$ cat config.mk
export PLATFORM = asap7
export DESIGN_NAME = ps_rr_arbiter_flat
export DESIGN_NICKNAME = d
export VERILOG_FILES = /design/src/rtl/ps_arb_pkg.sv /design/src/rtl/ps_rr_arbiter_if.sv /design/src/rtl/ps_prio_enc.sv /design/src/rtl/ps_rr_arbiter.sv /design/src/flat_wrapper.sv
export SDC_FILE = /design/constraint.sdc
export NUM_CORES = 1
export LEC_CHECK = 0
export ABC_AREA = 1
export CAP_MARGIN = 0
export CORE_MARGIN = 0.75
export CORE_UTILIZATION = 45
export CORNER = TC
export CTS_CLUSTER_DIAMETER = 5
export DETAILED_ROUTE_END_ITERATION = 8
export DONT_BUFFER_PORTS = 1
export PLACE_DENSITY_LB_ADDON = 0.05
export SYNTH_ARGS = -nofsm -noshare
export SYNTH_HDL_FRONTEND = slang
export SYNTH_HIERARCHICAL = 1
export SYNTH_MINIMUM_KEEP_SIZE = 0
export SYNTH_SLANG_ARGS = --single-unit
$ cat constraint.sdc
# times in ps, capacitances in fF
create_clock -name clock -period 660 [get_ports clock]
set_clock_uncertainty 15 [all_clocks]
set_input_delay 198 -clock clock [delete_from_list [all_inputs] [get_ports clock]]
set_output_delay 198 -clock clock [all_outputs]
set_load 10 [all_outputs]
$ cat src/rtl/ps_arb_pkg.sv
// Shared types and helpers for the ps_rr_arbiter slice.
// Contents: arb_mode_t (fixed / round-robin select), SWITCH_CNT_W (width of
// the optional switch counter enabled by ARB_STATS_EN), and onehot_to_idx.
package ps_arb_pkg;

  typedef enum logic {
    ARB_FIXED = 1'b0,
    ARB_RR    = 1'b1
  } arb_mode_t;

  localparam int unsigned SWITCH_CNT_W = 16;

  // Upper bound on requester count that onehot_to_idx can encode.
  localparam int unsigned MAX_N = 256;

  // Index of the set bit in a one-hot vector; 0 for an all-zero vector.
  function automatic int unsigned onehot_to_idx(input logic [MAX_N-1:0] oh);
    int unsigned idx;
    idx = 0;
    for (int unsigned i = 0; i < MAX_N; i++) begin
      if (oh[i]) idx = idx | i;
    end
    return idx;
  endfunction

endpackage

$ cat src/rtl/ps_rr_arbiter_if.sv
// Request/grant bundle between requesters and ps_rr_arbiter.
// Signals: req/en/mode (requester side), gnt/gnt_valid/gnt_idx (registered
// grant), req_up (combinational cascade enable), switch_cnt (only when
// ARB_STATS_EN is defined).
// Modports: master = requester side, slave = arbiter side.
interface ps_rr_arbiter_if
  import ps_arb_pkg::*;
#(
  parameter int unsigned N     = 8,
  parameter int unsigned IDX_W = $clog2(N)
);

  logic [N-1:0]     req;
  logic             en;
  arb_mode_t        mode;
  logic [N-1:0]     gnt;
  logic             gnt_valid;
  logic [IDX_W-1:0] gnt_idx;
  logic             req_up;
`ifdef ARB_STATS_EN
  logic [SWITCH_CNT_W-1:0] switch_cnt;

  modport master (output req, en, mode,
                  input  gnt, gnt_valid, gnt_idx, req_up, switch_cnt);
  modport slave  (input  req, en, mode,
                  output gnt, gnt_valid, gnt_idx, req_up, switch_cnt);
`else
  modport master (output req, en, mode,
                  input  gnt, gnt_valid, gnt_idx, req_up);
  modport slave  (input  req, en, mode,
                  output gnt, gnt_valid, gnt_idx, req_up);
`endif

endinterface

$ cat src/rtl/ps_prio_enc.sv
// Combinational highest-index-first priority encoder.
// Ports: req (N request bits), gnt_c (one-hot of highest set bit, or zero),
// valid_c (any request set).
module ps_prio_enc #(
  parameter int unsigned N = 8
) (
  input  logic [N-1:0] req,
  output logic [N-1:0] gnt_c,
  output logic         valid_c
);

  // Ascending scan: the last (highest) set bit overwrites earlier ones.
  always_comb begin
    gnt_c = '0;
    for (int unsigned i = 0; i < N; i++) begin
      if (req[i]) begin
        gnt_c    = '0;
        gnt_c[i] = 1'b1;
      end
    end
    valid_c = |req;
  end

endmodule

$ cat src/rtl/ps_rr_arbiter.sv
// Registered N-way arbiter with fixed-priority and round-robin modes,
// cascadable through en/req_up like the ps2/ps4/ps8 selector chain.
// Ports:
//   clock, reset    rising-edge clock, synchronous active-high reset
//   bus (slave)     req/en/mode in; gnt/gnt_valid/gnt_idx registered out;
//                   req_up = en & ~|req combinational out
// Optional: define ARB_STATS_EN to add bus.switch_cnt, a saturating count of
// edges where the grant moves between two different non-zero values.
module ps_rr_arbiter
  import ps_arb_pkg::*;
#(
  parameter int unsigned N        = 8,
  parameter int unsigned MAX_HOLD = 4,
  parameter int unsigned IDX_W    = $clog2(N)
) (
  input  logic           clock,
  input  logic           reset,
  ps_rr_arbiter_if.slave bus
);

  localparam int unsigned HOLD_W      = (MAX_HOLD > 1) ? $clog2(MAX_HOLD) : 1;
  localparam int unsigned HOLD_LAST_I = (MAX_HOLD > 0) ? MAX_HOLD - 1 : 0;
  // Saturation point of hold_q; MAX_HOLD == 0 means the limit never applies.
  localparam logic [HOLD_W-1:0] HOLD_SAT =
    (MAX_HOLD == 0) ? {HOLD_W{1'b1}} : HOLD_W'(HOLD_LAST_I);
  localparam logic [IDX_W-1:0] PTR_TOP = IDX_W'(N - 1);

  logic [N-1:0]      gnt_q, gnt_d;
  logic              gnt_valid_q;
  logic [IDX_W-1:0]  idx_q, idx_d;
  logic [IDX_W-1:0]  rr_ptr_q, rr_ptr_d;
  logic [HOLD_W-1:0] hold_q, hold_d;

  logic [N-1:0]      scan_mask, masked_req;
  logic [N-1:0]      fb_gnt, msk_gnt, sel_gnt;
  logic              fb_valid, msk_valid;
  logic [IDX_W-1:0]  scan_start, sel_idx;
  logic              has_holder, holder_req, others_req, keep;

  // Holder status against the current request vector.
  assign has_holder = |gnt_q;
  assign holder_req = |(gnt_q & bus.req);
  assign others_req = |(bus.req & ~gnt_q);
  assign keep       = holder_req &&
                      ((MAX_HOLD == 0) || (hold_q < HOLD_SAT) || !others_req);

  // With a holder the scan starts just below rr_ptr so the holder ranks last.
  always_comb begin
    scan_start = rr_ptr_q;
    if (has_holder) begin
      scan_start = (rr_ptr_q == '0) ? PTR_TOP : rr_ptr_q - IDX_W'(1);
    end
  end

  // Keep only bits at or below the scan start; the unmasked encoder covers the wrap.
  always_comb begin
    scan_mask = '0;
    for (int unsigned i = 0; i < N; i++) begin
      scan_mask[i] = (IDX_W'(i) <= scan_start);
    end
  end

  assign masked_req = bus.req & scan_mask;

  ps_prio_enc #(.N(N)) u_enc_all (
    .req     (bus.req),
    .gnt_c   (fb_gnt),
    .valid_c (fb_valid)
  );

  ps_prio_enc #(.N(N)) u_enc_masked (
    .req     (masked_req),
    .gnt_c   (msk_gnt),
    .valid_c (msk_valid)
  );

  assign sel_gnt = msk_valid ? msk_gnt : fb_gnt;
  assign sel_idx = IDX_W'(onehot_to_idx(MAX_N'(sel_gnt)));

  // Next grant, pointer and hold count.
  always_comb begin
    gnt_d    = gnt_q;
    rr_ptr_d = rr_ptr_q;
    hold_d   = hold_q;
    if (!bus.en || !fb_valid) begin
      gnt_d  = '0;
      hold_d = '0;
    end else if (bus.mode == ARB_FIXED) begin
      gnt_d  = fb_gnt;
      hold_d = '0;
    end else if (keep) begin
      gnt_d = gnt_q;
      if (hold_q != HOLD_SAT) hold_d = hold_q + HOLD_W'(1);
    end else begin
      gnt_d    = sel_gnt;
      rr_ptr_d = sel_idx;
      hold_d   = '0;
    end
  end

  assign idx_d = IDX_W'(onehot_to_idx(MAX_N'(gnt_d)));

  // State and output registers.
  always_ff @(posedge clock) begin
    if (reset) begin
      gnt_q       <= '0;
      gnt_valid_q <= 1'b0;
      idx_q       <= '0;
      rr_ptr_q    <= PTR_TOP;
      hold_q      <= '0;
    end else begin
      gnt_q       <= gnt_d;
      gnt_valid_q <= |gnt_d;
      idx_q       <= idx_d;
      rr_ptr_q    <= rr_ptr_d;
      hold_q      <= hold_d;
    end
  end

  assign bus.gnt       = gnt_q;
  assign bus.gnt_valid = gnt_valid_q;
  assign bus.gnt_idx   = idx_q;
  assign bus.req_up    = bus.en & ~(|bus.req);

`ifdef ARB_STATS_EN
  logic [SWITCH_CNT_W-1:0] switch_cnt_q;

  // Count only moves between two different live grants.
  always_ff @(posedge clock) begin
    if (reset) begin
      switch_cnt_q <= '0;
    end else if ((|gnt_q) && (|gnt_d) && (gnt_d != gnt_q) &&
                 (switch_cnt_q != {SWITCH_CNT_W{1'b1}})) begin
      switch_cnt_q <= switch_cnt_q + SWITCH_CNT_W'(1);
    end
  end

  assign bus.switch_cnt = switch_cnt_q;
`endif

endmodule

$ cat src/flat_wrapper.sv
// flat-port wrapper written by rule: the top's interface ports become plain ports
module ps_rr_arbiter_flat import ps_arb_pkg::*;
#(
  parameter int unsigned N        = 8,
  parameter int unsigned MAX_HOLD = 4,
  parameter int unsigned IDX_W    = $clog2(N)
)
  (clock, reset, bus_req, bus_en, bus_mode, bus_gnt, bus_gnt_valid, bus_gnt_idx, bus_req_up);
  ps_rr_arbiter_if #(.N(N), .IDX_W(IDX_W)) bus_i ();
  input  logic clock;
  input  logic reset;
  input wire logic [$bits(bus_i.req)-1:0] bus_req;
  input wire logic [$bits(bus_i.en)-1:0] bus_en;
  input wire logic [$bits(bus_i.mode)-1:0] bus_mode;
  output wire logic [$bits(bus_i.gnt)-1:0] bus_gnt;
  output wire logic [$bits(bus_i.gnt_valid)-1:0] bus_gnt_valid;
  output wire logic [$bits(bus_i.gnt_idx)-1:0] bus_gnt_idx;
  output wire logic [$bits(bus_i.req_up)-1:0] bus_req_up;
  assign bus_i.req = bus_req;
  assign bus_i.en = bus_en;
  assign bus_i.mode = bus_mode;
  assign bus_gnt = bus_i.gnt;
  assign bus_gnt_valid = bus_i.gnt_valid;
  assign bus_gnt_idx = bus_i.gnt_idx;
  assign bus_req_up = bus_i.req_up;
  ps_rr_arbiter #(.N(N), .MAX_HOLD(MAX_HOLD), .IDX_W(IDX_W)) u_core (.clock(clock), .reset(reset), .bus(bus_i));
endmodule
==> impl_metrics.tcl, run 1 <==
set metrics [dict create \
    die_h_microns 8.92 \
    dieArea_sq_um 79.5 \
    grt.m2_usage_pct 17.2 \
    crit_type "register to register" \
    n_antenna_cell 0 \
    place_hpwl_microns 417 \
    drt_wl_total_microns 481 \
    power-per-cell-area_mw_per_mm2 4060 \
    power_w 0.000107 \
    holdBufCountCts 0 \
    clk_latency_ps 47 \
    viasPerCell 6.13 \
    core_sq_um 53.9 \
    dieWidth_microns 8.92 \
    gp_congestion 0.565 \
    clock_power_share_pct 28.5 \
    yosysWarningCount 35 \
    synth_area_leaders "DFFHQNx1 20%, NOR2x1 12%, NAND2x1 9.9%, OAI21x1 9.0%, AND2x2 7.4%" \
    p_sw_share_pct 36.4 \
    syn2layout_area_growth_pct 6.42 \
    wl_per_cell_microns 1.68 \
    drtAntennaViolNets 0 \
    netlist.top_cell.by_area "DFFHQNx1" \
    start_kind "register" \
    drc 0 \
    ys_seq_elements 17 \
    ys_types 26 \
    synth_fp_nets 246 \
    irDropWorstVdd_uv 1120 \
    start_util_pct 45.9 \
    grt_pass1_vias 1723 \
    cts_resized 0 \
    grt_pass1_wl_microns 800 \
    drt_iter0_drc 31 \
    final.setup.tns_ps 0 \
    worst_pin_slew_ps 105 \
    portBuffers 0 \
    grt_util_m3_pct 17.0 \
    ios 25 \
    max_freq_ghz 1.90 \
    syn_inst 234 \
    p_int_w 0.0000680 \
    critPathMaxFanout 12 \
    worstPathRequired_ps 683 \
    endpoint_kind "register" \
    finalCriticalPeriod_ps 527 \
    min_period_over_period_pct 79.8 \
    critical_path_arrival_ps 549 \
    status "complete, no violations" \
    hold_viol 0 \
    dr_total_vias 1754 \
    max_cap_violations 0 \
    slew_violations 0 \
    clock-sinks 17 \
    top_usage_layer "M2" \
    rsz0062_at_grt "no" \
    dr.pass1.iters 2 \
    cts_setup_buffers 0 \
    setup_violations 0 \
    seq_power_share_pct 32.5 \
    rows 27 \
    final_nets 245 \
    pwr-share-comb_pct 39.1 \
    overflow 0 \
    ctsHtreeMaxLevel 1 \
    relSlewSlack_pct 67.3 \
    cts_root_buf "BUFx2" \
    leakage_nw 20.7 \
    ys_seq_area_share_pct 20.0 \
    cts_buffer_depth 2 \
    cts_buffers 3 \
    power_switching_w 0.0000389 \
    rrSetupSlack_ps 133 \
    final_layout_size_suffix_gt1_share_pct 26.7 \
    grt_start_max_net_pins 18 \
    syn_area_sq_um 24.7 \
    hold_path.class "register to register" \
    synth_top_area_share_pct 20.0 \
    cts_tree "built" \
    grt_use_m4_pct 2.52 \
    syn_area_per_cell_sq_um 0.106 \
    clk_pin_slew_ps 36 \
    grt_usage_pct 7.95 \
]
Yosys cell counts:
cell type and number:
AND5x1 1, NOR2x2 8, BUFx3 1, BUFx12f 1
INVx1 33, AND4x1 4, OA21x2 9, AND3x1 8
AOI21x1 9, XOR2x2 3, DFFHQNx1 17, OAI21x1 19
AND3x2 1, NOR2x1 34, OR3x1 2, AOI22x1 3
OR2x2 1, NAND2x2 6, BUFx2 4, OR4x1 1
AO21x1 10, AND2x2 21, INVx3 3, NAND2x1 28
NOR3x1 1, INVx2 6
layout make-up:
class                   instances  area [sq um]
well taps                      54          1.57
inverters                      42          2.01
multi-input cells             169          17.1
flip-flops and latches         17          4.96
clock buffers                   4         0.656
fillers                       319          27.6
power groups by stage:
| stage | Clock, W | Combinational (W) | Sequential, W |
|---|---|---|---|
| after floorplan | 0 | 0.0000414 | 0.0000358 |
| after global placement | 0 | 0.0000416 | 0.0000361 |
| after detailed placement | 0 | 0.0000416 | 0.0000361 |
| after CTS | 0.0000308 | 0.0000419 | 0.0000347 |
| after global routing | 0.0000316 | 0.0000437 | 0.0000348 |
| final | 0.0000304 | 0.0000417 | 0.0000347 |
per-stage QoR:
step | hold slack (ps) | util (%) | instances | cell area [sq um] | setup WS [ps]
finish | 38.5 | 48.8 | 286 | 26.3 | 133
global route | 41.1 | 48.8 | 286 | 26.3 | 116
CTS | 39.5 | 48.8 | 286 | 26.3 | 135
detailed placement | 40.6 | 47.6 | 282 | 25.7 | 131
global placement | 39.1 | 47.6 | 282 | 25.7 | 136
floorplan | 37.9 | - | 234 | 24.7 | 144
cells in the final DEF, fill, tap and decap left out, types with 3 or more instances in the layout:
| master | instances |
|---|---|
| DFFHQNx1 | 17 |
| INVx1 | 33 |
| INVx2 | 6 |
| AND3x1 | 8 |
| OA21x2 | 9 |
| AND2x2 | 21 |
| NOR2x2 | 8 |
| NOR2x1 | 34 |
| OAI21x1 | 19 |
| NAND2x2 | 6 |
| AO21x1 | 10 |
| AND4x1 | 4 |
| AOI22x1 | 3 |
| INVx3 | 3 |
| AOI21x1 | 9 |
| XOR2x2 | 3 |
| NAND2x1 | 28 |
| BUFx2 | 3 |
kinds of logic (layout without fill, tap and decap cells):
group | Yosys count | count (layout) | share of synthesized area, %
AND/OR/NAND/NOR | 116 | 116 | 45.1
AO/OA/AOI/OAI | 50 | 50 | 22.2
buffers and inverters | 48 | 46 | 10.7
XOR/XNOR | 3 | 3 | 1.94
flip-flops | 17 | 17 | 20.0
routing by layer:
metal | wire, microns | vias to the layer above | share of wire [%]
M1 | - | 727 | -
M2 | 181 | 927 | 38
M3 | 243 | 82 | 51
M4 | 45 | 18 | 9.4
M5 | 10 | 0 | 2.1
M6 | 0 | 0 | 0
M7 | 0 | - | 0
state kept, by name, summed over array words and instances, names as in the netlist:
register	cells
u_core/bus.gnt_idx	3
u_core/hold_q	2
u_core/rr_ptr_q	3
u_core/bus.gnt	8
u_core/bus.gnt_valid	1
critical path: stages, from the launching register on:
cell and delay [ps]:
DFFHQNx1 78, AND4x1 41, NAND2x1 19, NAND2x1 16, XOR2x2 32, AND2x2 22, AND3x1 28, NOR2x2 22
AND2x2 26, NAND2x2 12, INVx1 51, NOR2x1 23, AO21x1 34, OAI21x1 18, OAI21x1 22, NAND2x2 20
OAI21x1 18, NAND2x2 17
worst paths after layout:
kind,from,end,depth (start not counted)
setup reg to reg,u_core/bus.gnt[0]$_SDFF_PP0_,u_core/bus.gnt_valid$_SDFF_PP0_,17
hold reg to reg,u_core/hold_q[0]$_SDFFE_PP0N_,u_core/hold_q[1]$_SDFFE_PP0N_,1
hold / removal,u_core/hold_q[0]$_SDFFE_PP0N_,u_core/hold_q[1]$_SDFFE_PP0N_,1
setup / recovery,u_core/bus.gnt[0]$_SDFF_PP0_,u_core/bus.gnt_valid$_SDFF_PP0_,17
Power figures use the tool's default switching activity.
==> run 2, diff against run 1 <==
==> constraint.sdc (replaced) <==
# times in ps, capacitances in fF
create_clock -name clock -period 475 [get_ports clock]
set_clock_uncertainty 15 [all_clocks]
set_input_delay 142.5 -clock clock [delete_from_list [all_inputs] [get_ports clock]]
set_output_delay 142.5 -clock clock [all_outputs]
set_load 10 [all_outputs]
==> impl_metrics.tcl, run 2 (synthesized netlist as in run 1, its figures left out) <==
set metrics [dict create \
    critical_path_arrival_ps 492 \
    cts_root_buf "BUFx2" \
    grt_start_max_net_pins 18 \
    portBuffers 0 \
    finalCriticalPeriod_ps 460 \
    final_cell_mix "34 x NOR2x1, 32 x INVx1, 28 x NAND2x1, 21 x AND2x2, 19 x OAI21x1" \
    p_int_w 0.0000963 \
    cts_buffers 3 \
    cts_tree "built" \
    final.setup.tns_ps 0 \
    drt-m2-wl_microns 193 \
    grt_pass1_vias 1626 \
    dieArea_sq_um 79.5 \
    timing.critical_path.mode_cell "OAI21x1" \
    slew_violations 0 \
    seq_power_share_pct 31.5 \
    dp.cells 292 \
    max_freq_ghz 2.17 \
    worst_pin_slew_ps 102 \
    drtAntennaViolNets 0 \
    clock-sinks 17 \
    viasPerCell 6.02 \
    stdcell_count 297 \
    drt_iter0_drc 21 \
    crit_start "u_core/bus.gnt[5]$_SDFF_PP0_" \
    dieWidth_microns 8.92 \
    relSlewSlack_pct 68.1 \
    cts_buffer_depth 2 \
    core_sq_um 53.9 \
    syn2layout_area_growth_pct 10.7 \
    final_area_sq_um 27.4 \
    crit_type "register to register" \
    place_hpwl_microns 409 \
    ctsHtreeMaxLevel 1 \
    wl_m3_microns 215 \
    critPathMaxStageDelay_ps 63 \
    wl_m4_microns 53 \
    critPathMaxFanout 10 \
    n_antenna_cell 0 \
    layout_commonest_cell "NOR2x1" \
    clk_latency_ps 46 \
    whs_ps 40.2 \
    drc 0 \
    r2r_cells 17 \
    power_switching_w 0.0000544 \
    rows 27 \
    largest_reg_flops 8 \
    hold_path.class "register to register" \
    start_util_pct 45.9 \
    clk_pin_slew_ps 35 \
    clock_power_share_pct 28.2 \
    crit_chain "AND4x1, NAND2x1, AND3x1, XOR2x2, AND3x2, NOR2x2, AND2x2, NAND2x2, INVx4, BUFx3, NOR2x1, AO21x1, OAI21x1, OAI21x1, OAI21x1, OAI21x1, NAND2x2" \
    power_w 0.000151 \
    wl_per_cell_microns 1.61 \
    placed_area_sq_um 26.6 \
    grt_pass1_wl_microns 777 \
    drt_wl_total_microns 478 \
    ios 25 \
    irDropWorstVdd_uv 1620 \
    min_period_over_period_pct 96.9 \
    power-per-cell-area_mw_per_mm2 5500 \
    final_layout_size_suffix_gt1_share_pct 32.1 \
    overflow 0 \
    max_cap_violations 0 \
    grt_usage_pct 7.78 \
    final_nets 256 \
    p_sw_share_pct 36.1 \
    endpoint_kind "register" \
    dr.pass1.iters 2 \
    regToRegStartpoint "u_core/bus.gnt[5]$_SDFF_PP0_" \
    dr_total_vias 1789 \
    setup_violations 0 \
    leakage_nw 22.9 \
    start_kind "register" \
    status "complete, no violations" \
    rrSetupSlack_ps 15 \
    hold_viol 0 \
    critPathCapture "u_core/bus.gnt_valid$_SDFF_PP0_" \
    gp_congestion 0.571 \
    die_h_microns 8.92 \
    pwr-share-comb_pct 40.3 \
    cpMaxStageDelayCell "DFFHQNx1" \
    r2r-end "u_core/bus.gnt_valid$_SDFF_PP0_" \
    worstPathRequired_ps 507 \
]
run 2: cell types whose count changed in the layout (fill, tap and decap cells not counted), sizes merged:
cell and delta:
BUF +11
run 2: power groups by stage:
| stage | clock [W] | sequential (W) | combinational, W |
|---|---|---|---|
| floorplan | 0 | 0.0000498 | 0.0000578 |
| global placement | 0 | 0.0000493 | 0.0000600 |
| detailed placement | 0 | 0.0000494 | 0.0000602 |
| CTS | 0.0000427 | 0.0000475 | 0.0000604 |
| global route | 0.0000440 | 0.0000476 | 0.0000636 |
| finish | 0.0000425 | 0.0000475 | 0.0000607 |
run 2: layout make-up:
type	instances	area [sq um]
well taps	54	1.57
multi-input cells	169	17.2
flip-flops and latches	17	4.96
inverters	42	2.06
repair buffers	11	0.962
fillers	303	26.5
clock buffers	4	0.656
run 2: repair_timing:
action | CTS | global route
hold buffers | 0 | 0
resized for setup | 0 | 5
setup endpoints to repair | 0 | 3
setup buffers | 0 | 1
run 2: worst min path at each step:
stage | from | end | slack (ps) | depth (start not counted)
after floorplan | u_core/hold_q[0]$_SDFFE_PP0N_ | u_core/hold_q[1]$_SDFFE_PP0N_ | 38 | 1
after global placement | u_core/hold_q[0]$_SDFFE_PP0N_ | u_core/hold_q[1]$_SDFFE_PP0N_ | 39 | 1
after detailed placement | u_core/hold_q[0]$_SDFFE_PP0N_ | u_core/hold_q[1]$_SDFFE_PP0N_ | 41 | 1
after CTS | u_core/hold_q[0]$_SDFFE_PP0N_ | u_core/hold_q[1]$_SDFFE_PP0N_ | 40 | 1
after global routing | u_core/hold_q[0]$_SDFFE_PP0N_ | u_core/hold_q[1]$_SDFFE_PP0N_ | 42 | 1
final | u_core/hold_q[0]$_SDFFE_PP0N_ | u_core/hold_q[1]$_SDFFE_PP0N_ | 40 | 1
run 2: stage by stage:
stage,util [%],setup WS (ps)
floorplan,-,5.71
global placement,49.3,11.7
detailed placement,49.3,8.62
CTS,50.5,6.02
global route,50.8,-0.0709
finish,50.8,14.5
run 2: worst max-delay path: cells and delay by family, from the launching register on:
kind,cells,cell delay (ps)
AO/OA/AOI/OAI,5,99
buffers and inverters,2,42
XOR/XNOR,1,40
flip-flops,1,63
AND/OR/NAND/NOR,9,197
run 2: routing by layer:
layer  vias to the layer above  part of all wire (%)  track usage (%)
M1                         749                     -                -
M2                         928                    40             18.4
M3                          90                    45             14.5
M4                          20                    11             2.84
M5                           2                   3.3             2.04
M6                           0                     0                0
M7                           -                     0                0
==> run 3, diff against run 2 <==
--- a/config.mk
+++ b/config.mk
@@ -13,9 +13,9 @@
 export CTS_CLUSTER_DIAMETER = 5
 export DETAILED_ROUTE_END_ITERATION = 8
 export DONT_BUFFER_PORTS = 1
+export GPL_TIMING_DRIVEN = 0
 export PLACE_DENSITY_LB_ADDON = 0.05
+export SLEW_MARGIN = 15
 export SYNTH_ARGS = -nofsm -noshare
 export SYNTH_HDL_FRONTEND = slang
-export SYNTH_HIERARCHICAL = 1
-export SYNTH_MINIMUM_KEEP_SIZE = 0
 export SYNTH_SLANG_ARGS = --single-unit
==> impl_metrics.tcl, run 3 <==
set metrics [dict create \
    drt-m2-wl_microns 173 \
    syn_inst 211 \
    netlist.top_cell.by_area "DFFHQNx1" \
    worst_pin_slew_ps 114 \
    ios 25 \
    grt_pass1_vias 1573 \
    synth_fp_nets 223 \
    synth.most_common_cell "INVx1" \
    final_layout_size_suffix_gt1_share_pct 24.7 \
    r2r-end "u_core.bus.gnt_idx[2]$_SDFF_PP0_" \
    clock-sinks 17 \
    cts_buffer_depth 2 \
    n_antenna_cell 0 \
    r2r_cells 13 \
    regToRegStartpoint "u_core.bus.gnt[1]$_SDFF_PP0_" \
    wl_per_cell_microns 1.69 \
    hold_depth 1 \
    worst_slack_ps 9.08 \
    final_nets 228 \
    viasPerCell 6.21 \
    drt_wl_total_microns 451 \
    async_flop_share_pct 0 \
    placed_area_sq_um 25.0 \
    fillers 291 \
    hold_viol 0 \
    max_cap_violations 0 \
    wl_m3_microns 233 \
    grt_pass1_wl_microns 729 \
    place_hpwl_microns 395 \
    status "complete, no violations" \
    cts_root_buf "BUFx2" \
    endpoint_kind "primary output" \
    drt_iter0_drc 22 \
    dieArea_sq_um 76.1 \
    die_h_microns 8.72 \
    finalCriticalPeriod_ps 466 \
    dieWidth_microns 8.72 \
    critical_path_arrival_ps 308 \
    wl_m4_microns 28 \
    final_area_sq_um 25.4 \
    irDropWorstVdd_uv 1550 \
    leakage_nw 20.1 \
    ys_seq_elements 17 \
    critPathMaxFanout 6 \
    crit_type "primary input to primary output" \
    max_freq_ghz 2.15 \
    rows 26 \
    cts_setup_buffers 0 \
    portBuffers 0 \
    yosysWarningCount 1 \
    clk_pin_slew_ps 32 \
    hold_path.class "register to register" \
    synth_top_area_share_pct 21.1 \
    relSlewSlack_pct 64.4 \
    cts_buffers 3 \
    final.setup.tns_ps 0 \
    hp-start "u_core.hold_q[0]$_SDFFE_PP0N_" \
    ys_types 30 \
    rsz0062_at_grt "no" \
    clk_latency_ps 45 \
    slew_violations 0 \
    syn_area_sq_um 23.5 \
    power_w 0.000204 \
    setup_violations 0 \
    synthFlopType "DFFHQNx1" \
    power-per-cell-area_mw_per_mm2 8060 \
    cts_tree "built" \
    synthTopCellsByCount "42 x INVx1, 25 x NAND2x1, 20 x NOR2x1, 19 x OAI21x1, 17 x DFFHQNx1" \
    ctsHtreeMaxLevel 1 \
    crit_start "bus_req[7]" \
    syn2layout_area_growth_pct 8.07 \
    core_sq_um 50.4 \
    drc 0 \
    layout_commonest_cell "INVx1" \
    highest_layer "M5" \
    start_util_pct 46.6 \
    ys_seq_area_share_pct 21.1 \
    final_cell_mix "41 x INVx1, 25 x NAND2x1, 20 x NOR2x1, 19 x OAI21x1, 17 x DFFHQNx1" \
    worstHoldEndpoint "u_core.hold_q[0]$_SDFFE_PP0N_" \
    dr.pass1.iters 2 \
    drtAntennaViolNets 0 \
    rrSetupSlack_ps 71 \
    dr_total_vias 1658 \
    min_period_over_period_pct 98.1 \
    syn_area_per_cell_sq_um 0.111 \
    grt_usage_pct 7.53 \
    worstPathRequired_ps 318 \
    grt_start_max_net_pins 11 \
    gp_congestion 0.528 \
    pre_cts_ws_ps -15.8 \
    synth_area_leaders "DFFHQNx1 21%, OAI21x1 9.4%, NAND2x1 9.3%, INVx1 7.8%, NOR2x1 7.5%" \
    start_kind "primary input" \
    largest_reg_flops 8 \
    overflow 0 \
]
## run 3: cell count changes after synthesis, moves of 3 or more
cell	delta
NOR2x1	-14
NOR2x2	-4
BUFx2	-4
AO21x1	-3
NAND2x1	-3
OA21x2	-3
AND3x1	-3
NAND3x1	+5
INVx1	+9
NAND3x2	+3
AND2x2	-6
INVx2	-6
## run 3: final cells by class
type / instances / area [sq um] / share of cell area [%]
multi-input combinational: 148 / 16.4 / 64.5
sequential: 17 / 4.96 / 19.5
inverter: 43 / 1.92 / 7.59
tap: 52 / 1.52 / 5.98
buffer: 3 / 0.321 / 1.26
clock buffer: 4 / 0.292 / 1.15
## run 3: worst max path at each step
| stage | endpoint | cells after the start |
|---|---|---|
| after floorplan | bus_req_up | 5 |
| after global placement | bus_req_up | 5 |
| after detailed placement | bus_req_up | 5 |
| after CTS | bus_req_up | 5 |
| after global routing | bus_req_up | 5 |
| final | bus_req_up | 5 |
## run 3: worst max-delay path, cell delays in order
cell and delay (ps):
BUFx3 22, INVx2 19, AND4x2 45, AND4x1 41
AND2x4 34
## run 3: kinds of logic (layout without fill, tap and decap cells)
family          Yosys count  after routing  share of synthesized area [%]
flops                    17             17                           21.1
buf+inv                  46             50                           9.50
simple gates             96             96                           43.5
xor+xnor                  2              2                           1.37
compound gates           50             50                           24.5
## run 3: through the flow
stage	hold slack [ps]	util, %	std cells
final	54.1	50.3	267
after global routing	55.6	50.3	267
after CTS	54.3	50.3	267
after detailed placement	55.1	49.6	263
after global placement	52.6	49.6	263
after floorplan	51.2	-	211
## run 3: timing repair
| item | in CTS | in global routing |
|---|---|---|
| hold buffers | 0 | 0 |
| resized for setup | 3 | 0 |
| setup endpoints to repair | 1 | 0 |
## run 3: report_power, final
group | internal, W | switching (W) | leakage [nW]
clock network | 0.00000861 | 0.0000138 | 0.273
registers | 0.0000488 | 0.00000427 | 3.76
logic | 0.0000425 | 0.0000865 | 16.1
total | 0.0000999 | 0.000105 | 20.1
## run 3: layer usage
metal | up-vias | GRT usage [%]
M7 | - | 0
M6 | 0 | 0
M5 | 0 | 1.80
M4 | 20 | 2.20
M3 | 72 | 16.4
M2 | 886 | 15.7
M1 | 680 | -
